## src/rtl/digit_scroll_display.sv

```systemverilog
// digit_scroll_display: stores a stream of BCD digits and pages through them on
// NUM_HEX seven-segment displays. The left IDX_DIGITS displays show the decimal page
// number, and the right DPP displays show that page's digits. Paging can be automatic
// or manual, in either direction.
module digit_scroll_display #(
    parameter int MAX_DIGITS  = 150,
    parameter int AW          = 8,
    parameter int NUM_HEX     = 6,
    parameter int IDX_DIGITS  = 2,
    parameter int TICK_CYCLES = 50_000_000
) (
    input  logic                 CLOCK_50,
    input  logic                 rst,
    input  logic                 wr_clear,
    input  logic                 wr_valid,
    input  logic [3:0]           wr_digit,
    input  logic                 wr_done,
    input  logic                 run,
    input  logic                 step,
    input  logic                 dir,
    output logic [7*NUM_HEX-1:0] hex,
    output logic [AW-1:0]        page,
    output logic [AW:0]          count,
    output logic                 overflow,
    output logic                 showing
);

    localparam int DPP     = NUM_HEX - IDX_DIGITS;
    localparam int TW      = $clog2(TICK_CYCLES);
    localparam int IDX_MOD = 10 ** IDX_DIGITS;

    typedef enum logic [1:0] {LOAD, SCROLL, PAUSE} state_t;

    state_t               state_q, state_d;
    logic [AW:0]          count_q, count_d;
    logic [AW-1:0]        page_q, page_d;
    logic [TW-1:0]        tick_q, tick_d;
    logic                 overflow_q, overflow_d;
    logic [7*NUM_HEX-1:0] hex_q, hex_d;
    logic                 wr_en;
    logic [AW-1:0]        last_page;
    logic [3:0]           mem_q [MAX_DIGITS];

    // Active-low segment pattern for one BCD digit. Codes 10..15 are shown blank.
    function automatic logic [6:0] seg7(input logic [3:0] d);
        case (d)
            4'd0:    seg7 = 7'h40;
            4'd1:    seg7 = 7'h79;
            4'd2:    seg7 = 7'h24;
            4'd3:    seg7 = 7'h30;
            4'd4:    seg7 = 7'h19;
            4'd5:    seg7 = 7'h12;
            4'd6:    seg7 = 7'h02;
            4'd7:    seg7 = 7'h78;
            4'd8:    seg7 = 7'h00;
            4'd9:    seg7 = 7'h10;
            default: seg7 = 7'h7F;
        endcase
    endfunction

    // Move one page in the requested direction, wrapping at either end.
    // When there is only one page (last == 0), the page stays at 0.
    function automatic logic [AW-1:0] next_page(input logic [AW-1:0] p, input logic back,
                                                input logic [AW-1:0] last);
        if (back) next_page = (p == '0) ? last : p - AW'(1);
        else      next_page = (p == last) ? '0 : p + AW'(1);
    endfunction

    // Index of the last page. There is always at least one page, even with an empty buffer.
    always_comb begin
        last_page = '0;
        if (count_q != '0)
            last_page = AW'((count_q - (AW+1)'(1)) / (AW+1)'(DPP));
    end

    // Next-state logic: loading, auto-scroll timing, manual stepping and clear.
    always_comb begin
        state_d    = state_q;
        count_d    = count_q;
        page_d     = page_q;
        tick_d     = tick_q;
        overflow_d = overflow_q;
        wr_en      = 1'b0;
        if (wr_clear) begin
            state_d    = LOAD;
            count_d    = '0;
            page_d     = '0;
            tick_d     = '0;
            overflow_d = 1'b0;
        end else begin
            case (state_q)
                LOAD: begin
                    if (wr_valid) begin
                        if (count_q < (AW+1)'(MAX_DIGITS)) begin
                            wr_en   = 1'b1;
                            count_d = count_q + (AW+1)'(1);
                        end else begin
                            overflow_d = 1'b1;
                        end
                    end
                    if (wr_done) begin
                        page_d  = '0;
                        tick_d  = '0;
                        state_d = run ? SCROLL : PAUSE;
                    end
                end
                SCROLL: begin
                    if (!run) begin
                        state_d = PAUSE;
                    end else if (tick_q == TW'(TICK_CYCLES - 1)) begin
                        tick_d = '0;
                        page_d = next_page(page_q, dir, last_page);
                    end else begin
                        tick_d = tick_q + TW'(1);
                    end
                end
                PAUSE: begin
                    if (step) page_d = next_page(page_q, dir, last_page);
                    if (run)  state_d = SCROLL;
                end
                default: state_d = LOAD;
            endcase
        end
    end

    // Display image for the current page or load progress.
    // Digits at or beyond count are shown blank, so stale buffer contents never appear.
    always_comb begin
        int a;
        int iv;
        hex_d = '1;
        a     = 0;
        for (int k = 0; k < DPP; k++) begin
            a = int'(page_q) * DPP + (DPP - 1 - k);
            if (state_q != LOAD && a < int'(count_q))
                hex_d[7*k +: 7] = seg7(mem_q[a[AW-1:0]]);
        end
        iv = (state_q == LOAD) ? int'(count_q) : int'(page_q);
        iv = iv % IDX_MOD;
        for (int k = 0; k < IDX_DIGITS; k++)
            hex_d[7*(DPP+k) +: 7] = seg7(4'((iv / (10 ** k)) % 10));
    end

    // Control and display registers. The reset is asynchronous.
    always_ff @(posedge CLOCK_50 or posedge rst) begin
        if (rst) begin
            state_q    <= LOAD;
            count_q    <= '0;
            page_q     <= '0;
            tick_q     <= '0;
            overflow_q <= 1'b0;
            hex_q      <= '1;
        end else begin
            state_q    <= state_d;
            count_q    <= count_d;
            page_q     <= page_d;
            tick_q     <= tick_d;
            overflow_q <= overflow_d;
            hex_q      <= hex_d;
        end
    end

    // Digit buffer. It is not reset; count alone defines which entries are valid.
    always_ff @(posedge CLOCK_50) begin
        if (wr_en) mem_q[count_q[AW-1:0]] <= wr_digit;
    end

    assign hex      = hex_q;
    assign page     = page_q;
    assign count    = count_q;
    assign overflow = overflow_q;
    assign showing  = (state_q != LOAD);

endmodule

```

## config.mk

```make
export PLATFORM = ihp-sg13g2
export DESIGN_NAME = digit_scroll_display
export DESIGN_NICKNAME = d
export VERILOG_FILES = /design/src/rtl/digit_scroll_display.sv
export SDC_FILE = /design/constraint.sdc
export NUM_CORES = 1
export LEC_CHECK = 0
export BUFFER_PORTS_ARGS = -buffer_cell sg13g2_buf_2
export CAP_MARGIN = 20
export CORE_MARGIN = 20
export CORE_UTILIZATION = 38
export CTS_BUF_LIST = sg13g2_buf_4 sg13g2_buf_8
export CTS_CLUSTER_DIAMETER = 40
export DETAILED_ROUTE_END_ITERATION = 10
export PLACE_DENSITY_LB_ADDON = 0.2
export SYNTH_ARGS = -nofsm -noshare
export SYNTH_HDL_FRONTEND = slang
export SYNTH_SLANG_ARGS = --single-unit
```

## constraint.sdc

```tcl
create_clock -name CLOCK_50 -period 3.05 [get_ports CLOCK_50]
set_input_delay 0.61 -clock CLOCK_50 [delete_from_list [all_inputs] [get_ports CLOCK_50]]
set_output_delay 0.61 -clock CLOCK_50 [all_outputs]
set_load 0.02 [all_outputs]
```

### Word-level counts from Yosys, hierarchy flattened

Memories as Yosys holds them, arrays and structs flattened. A register that Yosys moved wholly into a read port is not among the register bits.
Index checks and enable logic that the tools add are counted.

* output and inout port bits: 61
* register bits: 88
* memories kept: 7
* input port bits: 12
* word-level logic and storage cells: 99
* memory bits (read-only): 672
* memory bits (writable): 600

Memories
* mem_q: depth 150, width 4, read ports 4, clocked after Yosys merged registers in 0, wr ports 1, line 42 `logic [3:0] mem_q [MAX_DIGITS];`
* (name not given): depth 16, width 7, read ports 1, clocked after Yosys merged registers in 0, wr ports 0, line 46 `case (d)`
* (name not given): depth 16, width 7, read ports 1, clocked after Yosys merged registers in 0, wr ports 0, line 46
* (name not given): depth 16, width 7, read ports 1, clocked after Yosys merged registers in 0, wr ports 0, line 46
* (name not given): depth 16, width 7, read ports 1, clocked after Yosys merged registers in 0, wr ports 0, line 46
* (name not given): depth 16, width 7, read ports 1, clocked after Yosys merged registers in 1, wr ports 0, line 46
* 1 more memories

* equal/unequal tests: 11
* divide/modulo/power cells: 4
* mux-type cells: 40
* add/sub/neg operators: 8
* reduce and logical (&&, ||, !) cells: 18
* order comparisons: 5

Operators with widths (number)
* two-way mux 26 bit: 4
* modulo 32 x 5 -> 32 bit (second input constant): 2
* two-way mux 8 bit: 8
* case mux 26 bit (2 select lines): 1
* two-way mux 9 bit: 5
* two-way mux 7 bit: 5
* < comparator 11 x 9 -> 1 bit: 3
* divider 32 x 5 -> 32 bit (second input constant): 1
* modulo 32 x 8 -> 32 bit (second input constant): 1
* adder 26 x 1 -> 26 bit (second input constant): 1
* equality test 26 bit (second input constant): 1
* case mux 8 bit (3 select lines): 1
* adder 10 x 2 -> 11 bit (second input constant): 2
* != test 3 bit (second input constant): 6
* AND reduction 3 bit: 4
* adder 10 x 1 -> 11 bit (second input constant): 1
* < comparator 10 x 9 -> 1 bit: 1
* two-way mux 1 bit: 10
* two-way mux 2 bit: 5
* adder 9 x 1 -> 9 bit (second input constant): 1
* < comparator 9 x 8 -> 1 bit (second input constant): 1
* nonzero test 9 bit: 1
* subtractor 9 x 1 -> 9 bit (second input constant): 1
* adder 8 x 1 -> 8 bit (second input constant): 1
* 13 further kinds: 19

### Logic depth before layout (Yosys ltp)

Gate-level depths: netlist of run 1.

* depth in word-level cells: 9
* depth in mapped cells: 22
* gate-level depth less buffers: 14

### Least setup slack after synthesis of run 1

OpenSTA, ideal clock, no wires.

* path kind: flip-flop to flip-flop
* start point: register count_q[7] (netlist: count[7])
* end point: register hex_q[31] (netlist: hex[31])
* period minus slack after synthesis: 2.373 ns
* cell stages (with the launch flop): 19
* buffers on the path: 5
* data required time: 2.922 ns
* library setup time: 0.128 ns
* arrival time: 2.245 ns
* slack: 0.677 ns
* cell sequence: dfrbpq_1 buf_8 nor2b_1 a21oi_2 or3_1 buf_4 o21ai_1 xor2_1 buf_8 o21ai_1 mux2_1 buf_4 buf_8 nand3_1 o21ai_1 a221oi_1 nand2_2 xnor2_1 a22oi_1

* cells in the longest elaborated chain, start to end: 3

Ends and longest elaborated chain
* start: declaration: line 35 `logic [AW:0] count_q, count_d;`
* start signal: assignment: line 155 `count_q <= count_d;`
* two-way mux 9 bit: line 138 `iv = (state_q == LOAD) ? int'(count_q) : int'(page_q);`
* modulo 32 x 8 -> 32 bit: line 139 `iv = iv % IDX_MOD;`
* modulo 32 x 5 -> 32 bit: line 141 `hex_d[7*(DPP+k) +: 7] = seg7(4'((iv / (10 ** k)) % 10));`
* end: declaration: line 39 `logic [7*NUM_HEX-1:0] hex_q, hex_d;`

No other way between the ends.
A chain may end at the register's enable or synchronous reset.

### Final worst setup path of run 1

* start point: register count_q[7] (netlist: count[7])
* end point: register hex_q[29] (netlist: hex[29])

The elaborated chain is that of the path after synthesis.

==> metrics, run 1 <==
outcome complete, but fails checks; failing checks max-fanout violations; DRT antenna net count 0; Metal4 Use GR 0.0144%; Fin Setup TNS 0 ps; hold depth 1; CTS buffer count 191; Slowest cell on crit path nor4_2; Worst-path clk slew 30 ps; All-Layer GR Usage 7.62%; crit-path max cell delay 330 ps; global placer's final weighted congestion 0.466; type of origin of the critical path register; Metal2 WL 61100 µm; leakage power 6100 nW; Final setup viols 0; Final Max Slew Viols 0; register area 0.0337 mm²; synthesis-to-layout area growth 17.2%; GRT overflow 0; first-pass GRT wire length 180000 µm; share of power burned in registers 54.2%; Port Buffer Count 72; Int Power 18.9 mW; finished layout cell area 0.0744 mm²; Synth Instances 2831; number of DRC markers in iteration 0 847; Metal2 GRT Util 17.6%; WL per Instance 31.2 µm; DR WL Metal3 57000 µm; Register-to-Register Path Depth 14; max-fanout violation count 1; drt total wl 119000 µm; Seq cells post-synth 688; post-DP HPWL 89300 µm; pin count of the biggest net entering global routing 17; Die X 449 µm; IO Count 73; sequential area share after synthesis 53.1%; clock power share 38.6%; Metal3 Resource Use GR 13.3%; Period Utilization, post-route 92.8%; worst skew pair latency 460 ps; max-cap violations 0; initial core utilization 38.4%; initial antenna violation count 0; fill count 9470; global route hottest layer Metal2; vias 22782; clk buf depth 4; Sink Count 688; Buf/Inv on CP 2; CP required 3370 ps; Std-Cell Core Area 0.165 mm²; synth unique cells 39; Final #Nets 3722; FP Rows 107; WL Metal4 1370 µm; Post-Synthesis Cell Area 0.0635 mm²; hold_ws 297 ps; TritonCTS clock tree built; die boundary height 449 µm; Tapcell Cnt 0; element type at the critical path end register; switching share of total power 17.6%; net switching power 4.03 mW; top cell family by delay on the critical path simple AND/OR/NAND/NOR gates; min cycle time layout 2830 ps; IR drop worst, VDD 7060 µV; Post-DP Area 0.0683 mm²; DRC viols 0; Syn Area/Cell 22.4 µm²; WP data arrival 3160 ps; Avg Vias per Cell 5.96; Die Area 0.201 mm²; Final Hold Fails 0; fmax 353 MHz; Crit. path cell count 14; synth warn 2; HP Class reg -> reg; vias in the first global route 24645; unrepaired setup endpoints after global routing no; Worst Path Class, Setup reg -> reg; # diodes 0; DRT Pass-1 Iters 4; area of the multi-input gates 0.0267 mm²; CTS root buf buf_8; Power Density 308 mW/mm²; layout cell share with drive strength beyond 1 11.0%; critical-path cell list inv_1 > o21ai_1 > a21oi_1 > a221oi_1 > and4_1 > a221oi_1 > nor4_2 > buf_1 > o21ai_1 > nand4_1 > nand4_1 > nand2_2 > xnor2_1 > nand2b_1; Comb power frac 7.2%; htree depth 5; Setup Skew 19.2 ps; Least-Margin Pin Slew 828 ps; Max-slew headroom 67.0%; CP Max Fanout 8; top_reg_cell synth dfrbpq_1
-- what timing repair did --
action,in CTS,in global routing
endpoints found under the setup margin,0,49
gates resized for setup,0,2
setup buffers,0,4
hold buffers,0,0
-- sequential cells by signal, indices dropped and copies added, names as in the netlist --
register	flops
tick_q	26
page	8
state_q	2
hex	42
count	9
overflow	1
mem_q	600
-- synth_stat cells, types with 26 or more instances --
cell | n | area (µm²)
dfrbpq_1 | 688 | 33700
mux2_1 | 624 | 11300
nand2_1 | 251 | 1820
buf_1 | 217 | 1570
mux4_1 | 176 | 6710
o21ai_1 | 156 | 1420
nor2_1 | 140 | 1020
a21oi_1 | 83 | 753
inv_1 | 72 | 392
buf_2 | 59 | 535
nand2b_1 | 36 | 327
nor3_1 | 36 | 327
nand3_1 | 33 | 299
and2_1 | 31 | 281
a22oi_1 | 26 | 282
-- worst reg2reg max path, stage by stage, from the launching register on --
cell and delay (ps):
dfrbpq_1 260, inv_1 140, o21ai_1 280, a21oi_1 150, a221oi_1 320, and4_1 270, a221oi_1 130, nor4_2 330
buf_1 190, o21ai_1 70, nand4_1 60, nand4_1 180, nand2_2 110, xnor2_1 120, nand2b_1 100
-- logic make-up after synthesis --
| group | Yosys count | synth area share [%] |
|---|---|---|
| muxes | 800 | 28.4 |
| AOI/OAI and AO/OA | 304 | 4.70 |
| buffers and inverters | 379 | 4.83 |
| xor gates and xnor gates | 31 | 0.709 |
| DFF | 688 | 53.1 |
| and+or+nand+nor | 628 | 8.24 |
| other | 1 | 0.0114 |
-- metal layers --
layer | up-vias | share of wire (%)
Metal1 | 12079 | -
Metal2 | 10473 | 51
Metal3 | 230 | 48
Metal4 | 0 | 1.1
Metal5 | - | 0
-- cell type report --
type | instances | share of cell area (%)
Clock inverter | 72 | 0.690
Clock buffer | 235 | 7.45
Timing Repair Buffer | 390 | 4.24
Multi-Input combinational cell | 1763 | 35.9
Sequential cell | 688 | 45.3
Tie cell | 600 | 5.85
Inverter | 76 | 0.571
-- per-stage QoR --
step                      std cells  setup WS [ps]  total power, mW  utilization (%)
after floorplan                3430            677             13.8                -
after global placement         3513            151             14.2             41.3
after detailed placement       3513           92.9             14.2             41.3
after CTS                      3820           62.9             23.0             45.0
after global routing           3824         0.0171             23.5             45.0
final                          3824            219             22.9             45.0
-- power groups by stage --
stage          combinational (mW)  sequential (mW)  clock [mW]
2_1_floorplan                1.26             12.5           0
3_3_place_gp                 1.64             12.5           0
3_5_place_dp                 1.64             12.5           0
4_1_cts                      1.64             12.4        8.91
5_1_grt                      1.80             12.4        9.33
6_report                     1.65             12.4        8.84
-- final timing paths --
kind,slack [ps],startpoint,to
worst max-delay path,220,count[7],hex[29]
worst min-delay path,300,tick_q[25],tick_q[25]
worst max register to register,220,count[7],hex[29]
worst min register to register,300,tick_q[25],tick_q[25]
max in group asynchronous,1810,rst,hex[13]
min in group asynchronous,540,rst,page[7]
-- cell usage in the layout (no fill, tap or decap), types with 26 or more instances in the layout --
cell type,n
dfrbpq_1,688
mux2_1,624
tiehi,600
buf_1,272
nand2_1,251
buf_8,240
mux4_1,176
o21ai_1,156
nor2_1,138
buf_2,106
inv_1,101
a21oi_1,83
nand2b_1,36
nor3_1,36
inv_2,34
nand3_1,33
and2_1,31
a22oi_1,26
No activity file was read; power rests on OpenSTA's default activity.
==> run 2: changes to the inputs <==
--- a/config.mk
+++ b/config.mk
@@ -7,7 +7,8 @@
 export LEC_CHECK = 0
 export BUFFER_PORTS_ARGS = -buffer_cell sg13g2_buf_2
 export CAP_MARGIN = 20
-export CORE_MARGIN = 20
+export CELL_PAD_IN_SITES_DETAIL_PLACEMENT = 0
+export CELL_PAD_IN_SITES_GLOBAL_PLACEMENT = 1
 export CORE_UTILIZATION = 38
 export CTS_BUF_LIST = sg13g2_buf_4 sg13g2_buf_8
 export CTS_CLUSTER_DIAMETER = 40
==> run 2 against run 1 <==
The flow still finishes with violations (max-fanout violations). Global-route usage rose by 0.67 points. Clock power fell by 1%. Setup slack got worse by 96 ps. Via count grew 2.0%. Critical path depth up 1. Sequential cell count did not move. Largest cell class unchanged.
==> metrics, run 2 (same netlist as run 1, synthesis figures left out) <==
initial core utilization 38.5% (+0.045 points); finished layout cell area 0.0746 mm² (+0.20%); die boundary height 444 µm (-1.1%); vias 23248 (+2.0%); Final #Nets 3740 (+0.48%); DRC viols 0 (unchanged); initial antenna violation count 0 (unchanged); worst r2r src state_q[0]; Final setup viols 0 (unchanged); Std-Cell Core Area 0.165 mm² (-0.12%); Power Density 306 mW/mm² (-0.61%); Worst-path clk slew 30 ps (about the same); fmax 342 MHz (-3.3%); Setup WS post-layout 123 ps (-96.0 ps); Post-DP Area 0.0685 mm² (+0.22%); # diodes 0 (unchanged); DRT antenna net count 0 (unchanged); element type at the critical path end register; Worst Path Class, Setup reg -> reg; most frequent cells in the layout dfrbpq_1 (688), mux2_1 (624), tiehi (600), buf_1 (282), nand2_1 (251); layout cell share with drive strength beyond 1 10.8% (-0.18 points); CP Max Fanout 8 (unchanged); WL per Instance 32.9 µm (+5.4%); fill count 9394 (-0.80%); outcome complete, but fails checks; CTS buffer count 200 (+4.7%); Setup Skew 13.3 ps (-5.96 ps); IO Count 73 (unchanged); worst skew pair latency 450 ps (about the same); drt total wl 126000 µm (+5.8%); global placer's final weighted congestion 0.462 (-0.82%); max FFs per register 600 (unchanged); unrepaired setup endpoints after global routing yes; Avg Vias per Cell 6.05 (+1.6%); Sink Count 688 (unchanged); Max-slew headroom 77.4% (+10 points); number of DRC markers in iteration 0 1006 (+19%); dpl ws 184 ps (+90.9 ps); WP data arrival 3260 ps (+100 ps); max-fanout violation count 1 (unchanged); Port Buffer Count 72 (unchanged); TritonCTS clock tree built; DRT Pass-1 Iters 4 (unchanged); type of origin of the critical path register; Critical Path Sink hex[38]; GRT overflow 0 (unchanged); post-DP HPWL 95100 µm (+6.4%); final cell count without fillers 3841 (+0.44%); vias in the first global route 25153 (+2.1%); Util after Layout 45.2% (+0.14 points); Register-to-Register Path Depth 15 (+1); Final Max Slew Viols 0 (unchanged); Die Area 0.197 mm² (-2.2%); min cycle time layout 2930 ps (+96.0 ps); CP required 3390 ps (+20 ps); Overall Power 22.8 mW (-0.41%); Reg2Reg Capture Point hex[38]; Hold-fix buffers, CTS 0 (unchanged); pin count of the biggest net entering global routing 17 (unchanged); Period Utilization, post-route 96.0% (+3.1 points); HP Class reg -> reg; IR drop worst, VDD 5480 µV (-22%); flop2flop setup slack 120 ps (-100 ps); clk buf depth 4 (unchanged); htree depth 5 (unchanged); CTS root buf buf_8; FP Rows 107 (unchanged); first-pass GRT wire length 191000 µm (+5.9%); most common cell after layout, fill and taps aside dfrbpq_1; Tapcell Cnt 0 (unchanged); synthesis-to-layout area growth 17.4%; Die X 444 µm (-1.1%); Worst Setup SP state_q[0]; Least-Margin Pin Slew 567 ps (-260 ps); Final Hold Fails 0 (unchanged); leakage power 6100 nW (about the same); All-Layer GR Usage 8.29% (+0.67 points); failing checks max-fanout violations; max-cap violations 0 (unchanged); placed cell count 3517 (+0.11%)
-- run 2: changes by cell type in the layout (fill, tap and decap cells not counted), moves of 3 or more --
cell / previous run / this run
inv_1: 101 / 113
buf_2: 106 / 95
buf_1: 272 / 282
inv_4: 13 / 18
inv_2: 34 / 30
buf_4: 7 / 10
-- run 2: per-layer routing --
layer   GRT usage, %  up-vias  wire (µm)
Metal2          19.4    10780      65600
Metal4         0.143        8       2110
Metal3          14.0      350      58500
Metal1             -    12110          -
Metal5        0.0311        -        136
-- run 2: cell type report --
class                   count  area (µm²)  area share, %
inverters                  76         425          0.570
flip-flops and latches    688       33700           45.2
clock inverters            86         622          0.835
clock buffers             229        5400           7.25
repair buffers            399        3340           4.48
multi-input cells        1763       26700           35.8
tie cells                 600        4350           5.84
-- run 2: worst min path at each step --
stage	start	end	slack [ps]	cells after the start
2_1_floorplan	tick_q[5]	tick_q[5]	270	1
3_3_place_gp	tick_q[5]	tick_q[5]	290	1
3_5_place_dp	tick_q[5]	tick_q[5]	290	1
4_1_cts	run	state_q[1]	270	2
5_1_grt	run	state_q[1]	240	2
6_report	tick_q[5]	tick_q[5]	290	1
-- run 2: timing repair --
action / in CTS / in global routing
resized for setup: 0 / 2
setup endpoints to repair: 0 / 61
setup buffers: 0 / 9
endpoints found under the hold margin: 0 / 0
-- run 2: critical path: stages, from the launching register on --
cell and delay, ps:
dfrbpq_1 260, nor2_2 190, inv_4 90, mux2_1 230, a21oi_2 60, a221oi_1 200
buf_1 210, and4_1 230, a221oi_1 130, nor4_2 320, buf_1 210, a21oi_1 110
a21oi_1 250, nand3_1 120, and2_1 100, or2_1 100
-- run 2: where the power goes --
group	switching [mW]	internal, mW	total (mW)
clock	3.07	5.64	8.72
sequential	0.0431	12.4	12.4
combinational	0.928	0.732	1.66
-- run 2: metrics by stage --
| step | hold WS [ps] | TNS (ps) |
|---|---|---|
| floorplan | 270 | 0 |
| global placement | 287 | 0 |
| detailed placement | 285 | 0 |
| CTS | 267 | 0 |
| global route | 242 | -3.48 |
| finish | 293 | 0 |
==> run 3: changes to the inputs <==
--- a/config.mk
+++ b/config.mk
@@ -5,6 +5,7 @@
 export SDC_FILE = /design/constraint.sdc
 export NUM_CORES = 1
 export LEC_CHECK = 0
+export ABC_AREA = 1
 export BUFFER_PORTS_ARGS = -buffer_cell sg13g2_buf_2
 export CAP_MARGIN = 20
 export CELL_PAD_IN_SITES_DETAIL_PLACEMENT = 0
==> run 3 against run 2 <==
Global-route usage is 1.1 points higher. Largest power group unchanged. Sequential cell count stayed put. Utilization is 0.51 points higher. Register-to-register slack better by 40 ps. Hold slack worse by 7.2 ps. Clock power is 4.7% higher. Synthesized cell count is 35% higher. Critical path type unchanged. Clock skew is 1.8 ps higher. Setup slack better by 36 ps. The flow still finishes with violations (max-fanout violations). Non-clock buffer count is 57 higher. First-iteration DRC count is 43% higher. Wire length is 7.8% higher.
==> metrics, run 3 <==
Final Max Slew Viols 0 (unchanged); initial antenna violation count 0 (unchanged); die boundary height 432 µm (-2.7%); sequential area share after synthesis 56.4% (+3.3 points); synthesis-to-layout area growth 19.0%; Max-slew headroom 69.4% (-8.0 points); most common cell after layout, fill and taps aside nand2_1; drt total wl 136000 µm (+7.8%); Worst-path clk slew 30 ps (about the same); most frequent cells in the layout nand2_1 (992), dfrbpq_1 (686), o21ai_1 (678), tiehi (600), buf_1 (312); vias 28212 (+21%); DRT Pass-1 Iters 7 (+3); vias in the first global route 28405 (+13%); outcome complete, but fails checks; WP data arrival 3220 ps (-40 ps); fmax 346 MHz (+1.3%); Final Hold Fails 0 (unchanged); Worst Setup SP state_q[0]; htree depth 5 (unchanged); library cell with the highest instance count after synthesis nand2_1; Tapcell Cnt 0 (unchanged); # diodes 0 (unchanged); type of origin of the critical path register; top cell type's share of synthesized area 56.4% (+3.3 points); element type at the critical path end register; CTS root buf buf_8; Final #Nets 4708 (+26%); fill count 9543 (+1.6%); top_reg_cell synth dfrbpq_1; GRT overflow 0 (unchanged); Sink Count 688 (unchanged); max-cap violations 0 (unchanged); Util after Layout 45.7% (+0.51 points); clk buf depth 4 (unchanged); Register-to-Register Path Depth 29 (+14); IO Count 73 (unchanged); TritonCTS clock tree built; Setup Skew 15.1 ps (+1.81 ps); DR WL Metal3 61000 µm (+4.2%); first-pass GRT wire length 204000 µm (+6.9%); min cycle time layout 2890 ps (-36.3 ps); Final setup viols 0 (unchanged); Die Area 0.186 mm² (-5.4%); FP Rows 104 (-2.8%); CP required 3380 ps (about the same); flop2flop setup slack 160 ps (+40 ps); worst r2r src state_q[0]; unrepaired setup endpoints after global routing yes; Least-Margin Pin Slew 768 ps (+200 ps); Metal2 WL 71400 µm (+8.8%); top post-synthesis cells by count nand2_1 (995), dfrbpq_1 (688), o21ai_1 (678); max-fanout violation count 1 (unchanged); WL per Instance 28.3 µm (-14%); Synth Instances 3831 (+35%); DRT antenna net count 0 (unchanged); Synth area leader dfrbpq_1; Power Density 354 mW/mm² (+16%); Overall Power 25.1 mW (+10%); Post-Synthesis Cell Area 0.0597 mm² (-5.9%); HP Class reg -> reg; All-Layer GR Usage 9.38% (+1.1 points); CP Max Fanout 7 (-1); Slowest cell on crit path dfrbpq_2; most used cell, CP nand2_2; post-DP HPWL 101000 µm (+6.0%); hold_ws 286 ps (-7.23 ps); WL Metal4 3760 µm (+78%); Std-Cell Core Area 0.156 mm² (-5.7%); max FFs per register 600 (unchanged); Syn Area/Cell 15.6 µm² (-30%); CTS buffer count 210 (+5.0%); Die X 432 µm (-2.7%); Critical Path Sink hex[31]; worst skew pair latency 450 ps (about the same); Period Utilization, post-route 94.8% (-1.2 points); crit-path max cell delay 200 ps (-120 ps); IR drop worst, VDD 19100 µV (+250%); Synth area leaders dfrbpq_1 (56%), nand2_1 (12%), o21ai_1 (10%), buf_1 (4.7%), a22oi_1 (3.8%); initial core utilization 38.4% (-0.085 points); DRC viols 0 (unchanged); leakage power 5560 nW (-8.8%); synth warn 2 (unchanged); Worst Path Class, Setup reg -> reg; global placer's final weighted congestion 0.442 (-4.4%); synth unique cells 32 (-18%); pin count of the biggest net entering global routing 17 (unchanged); Port Buffer Count 72 (unchanged); Reg2Reg Capture Point hex[31]; failing checks max-fanout violations; number of DRC markers in iteration 0 1442 (+43%); Avg Vias per Cell 5.86 (-3.1%); layout cell share with drive strength beyond 1 9.98% (-0.83 points); Hold-fix buffers, CTS 0 (unchanged); Seq cells post-synth 688 (unchanged)
-- run 3: final cells by class --
type	count	area [µm²]	area share, %
flip-flops and latches	688	33700	47.4
clock buffers	242	5710	8.02
repair buffers	456	3710	5.21
multi-input cells	2572	22100	31.1
clock inverters	86	626	0.880
tie cells	600	4350	6.12
inverters	168	924	1.30
-- run 3: worst min-delay path by stage --
stage                 start  slack (ps)  cells after the start      endpoint
6_report        mem_q[2][2]         290                      2   mem_q[2][2]
5_1_grt            wr_clear         250                      2      overflow
4_1_cts            wr_clear         280                      2      overflow
3_5_place_dp   mem_q[81][0]         280                      2  mem_q[81][0]
3_3_place_gp   mem_q[33][1]         280                      2  mem_q[33][1]
2_1_floorplan    tick_q[22]         260                      2    tick_q[22]
-- run 3: repair_timing --
item	4_1_cts	5_1_grt
pin swaps	5	18
gates resized for setup	1	10
setup endpoints to repair	6	19
setup buffers	5	23
-- run 3: worst max-delay path: cells and delay by family (launching register included) --
family	cells	cell delay, ps
buffers and inverters	1	110
flip-flops	1	200
AO/OA/AOI/OAI	1	180
AND/OR/NAND/NOR	27	2280
-- run 3: logic make-up after synthesis --
group	synth area share, %
buf+inv	6.62
flops	56.4
simple gates	19.7
other cells	0.0121
mux	0.0607
compound gates	16.9
xor+xnor	0.219
-- run 3: where the power goes --
group	internal (mW)	switching, mW
registers	12.7	0.0918
logic	0.986	2.27
clock network	5.96	3.17
-- run 3: per-stage QoR --
step                setup WS [ps]  std cells  setup TNS [ps]  area (µm²)
floorplan                     289       4430               0       64100
global placement            -49.8       4455            -136       64500
detailed placement          -90.3       4456            -384       64600
CTS                         0.489       4789               0       70900
global route                 -129       4812            -853       71100
finish                        159       4812               0       71100
-- run 3: metal layers --
metal | global-route usage (%) | vias to the layer above | share of wire (%)
Metal1 | - | 14658 | -
Metal2 | 22.5 | 13074 | 52
Metal3 | 15.5 | 468 | 45
Metal4 | 0.0985 | 12 | 2.8
Metal5 | 0 | - | 0.076
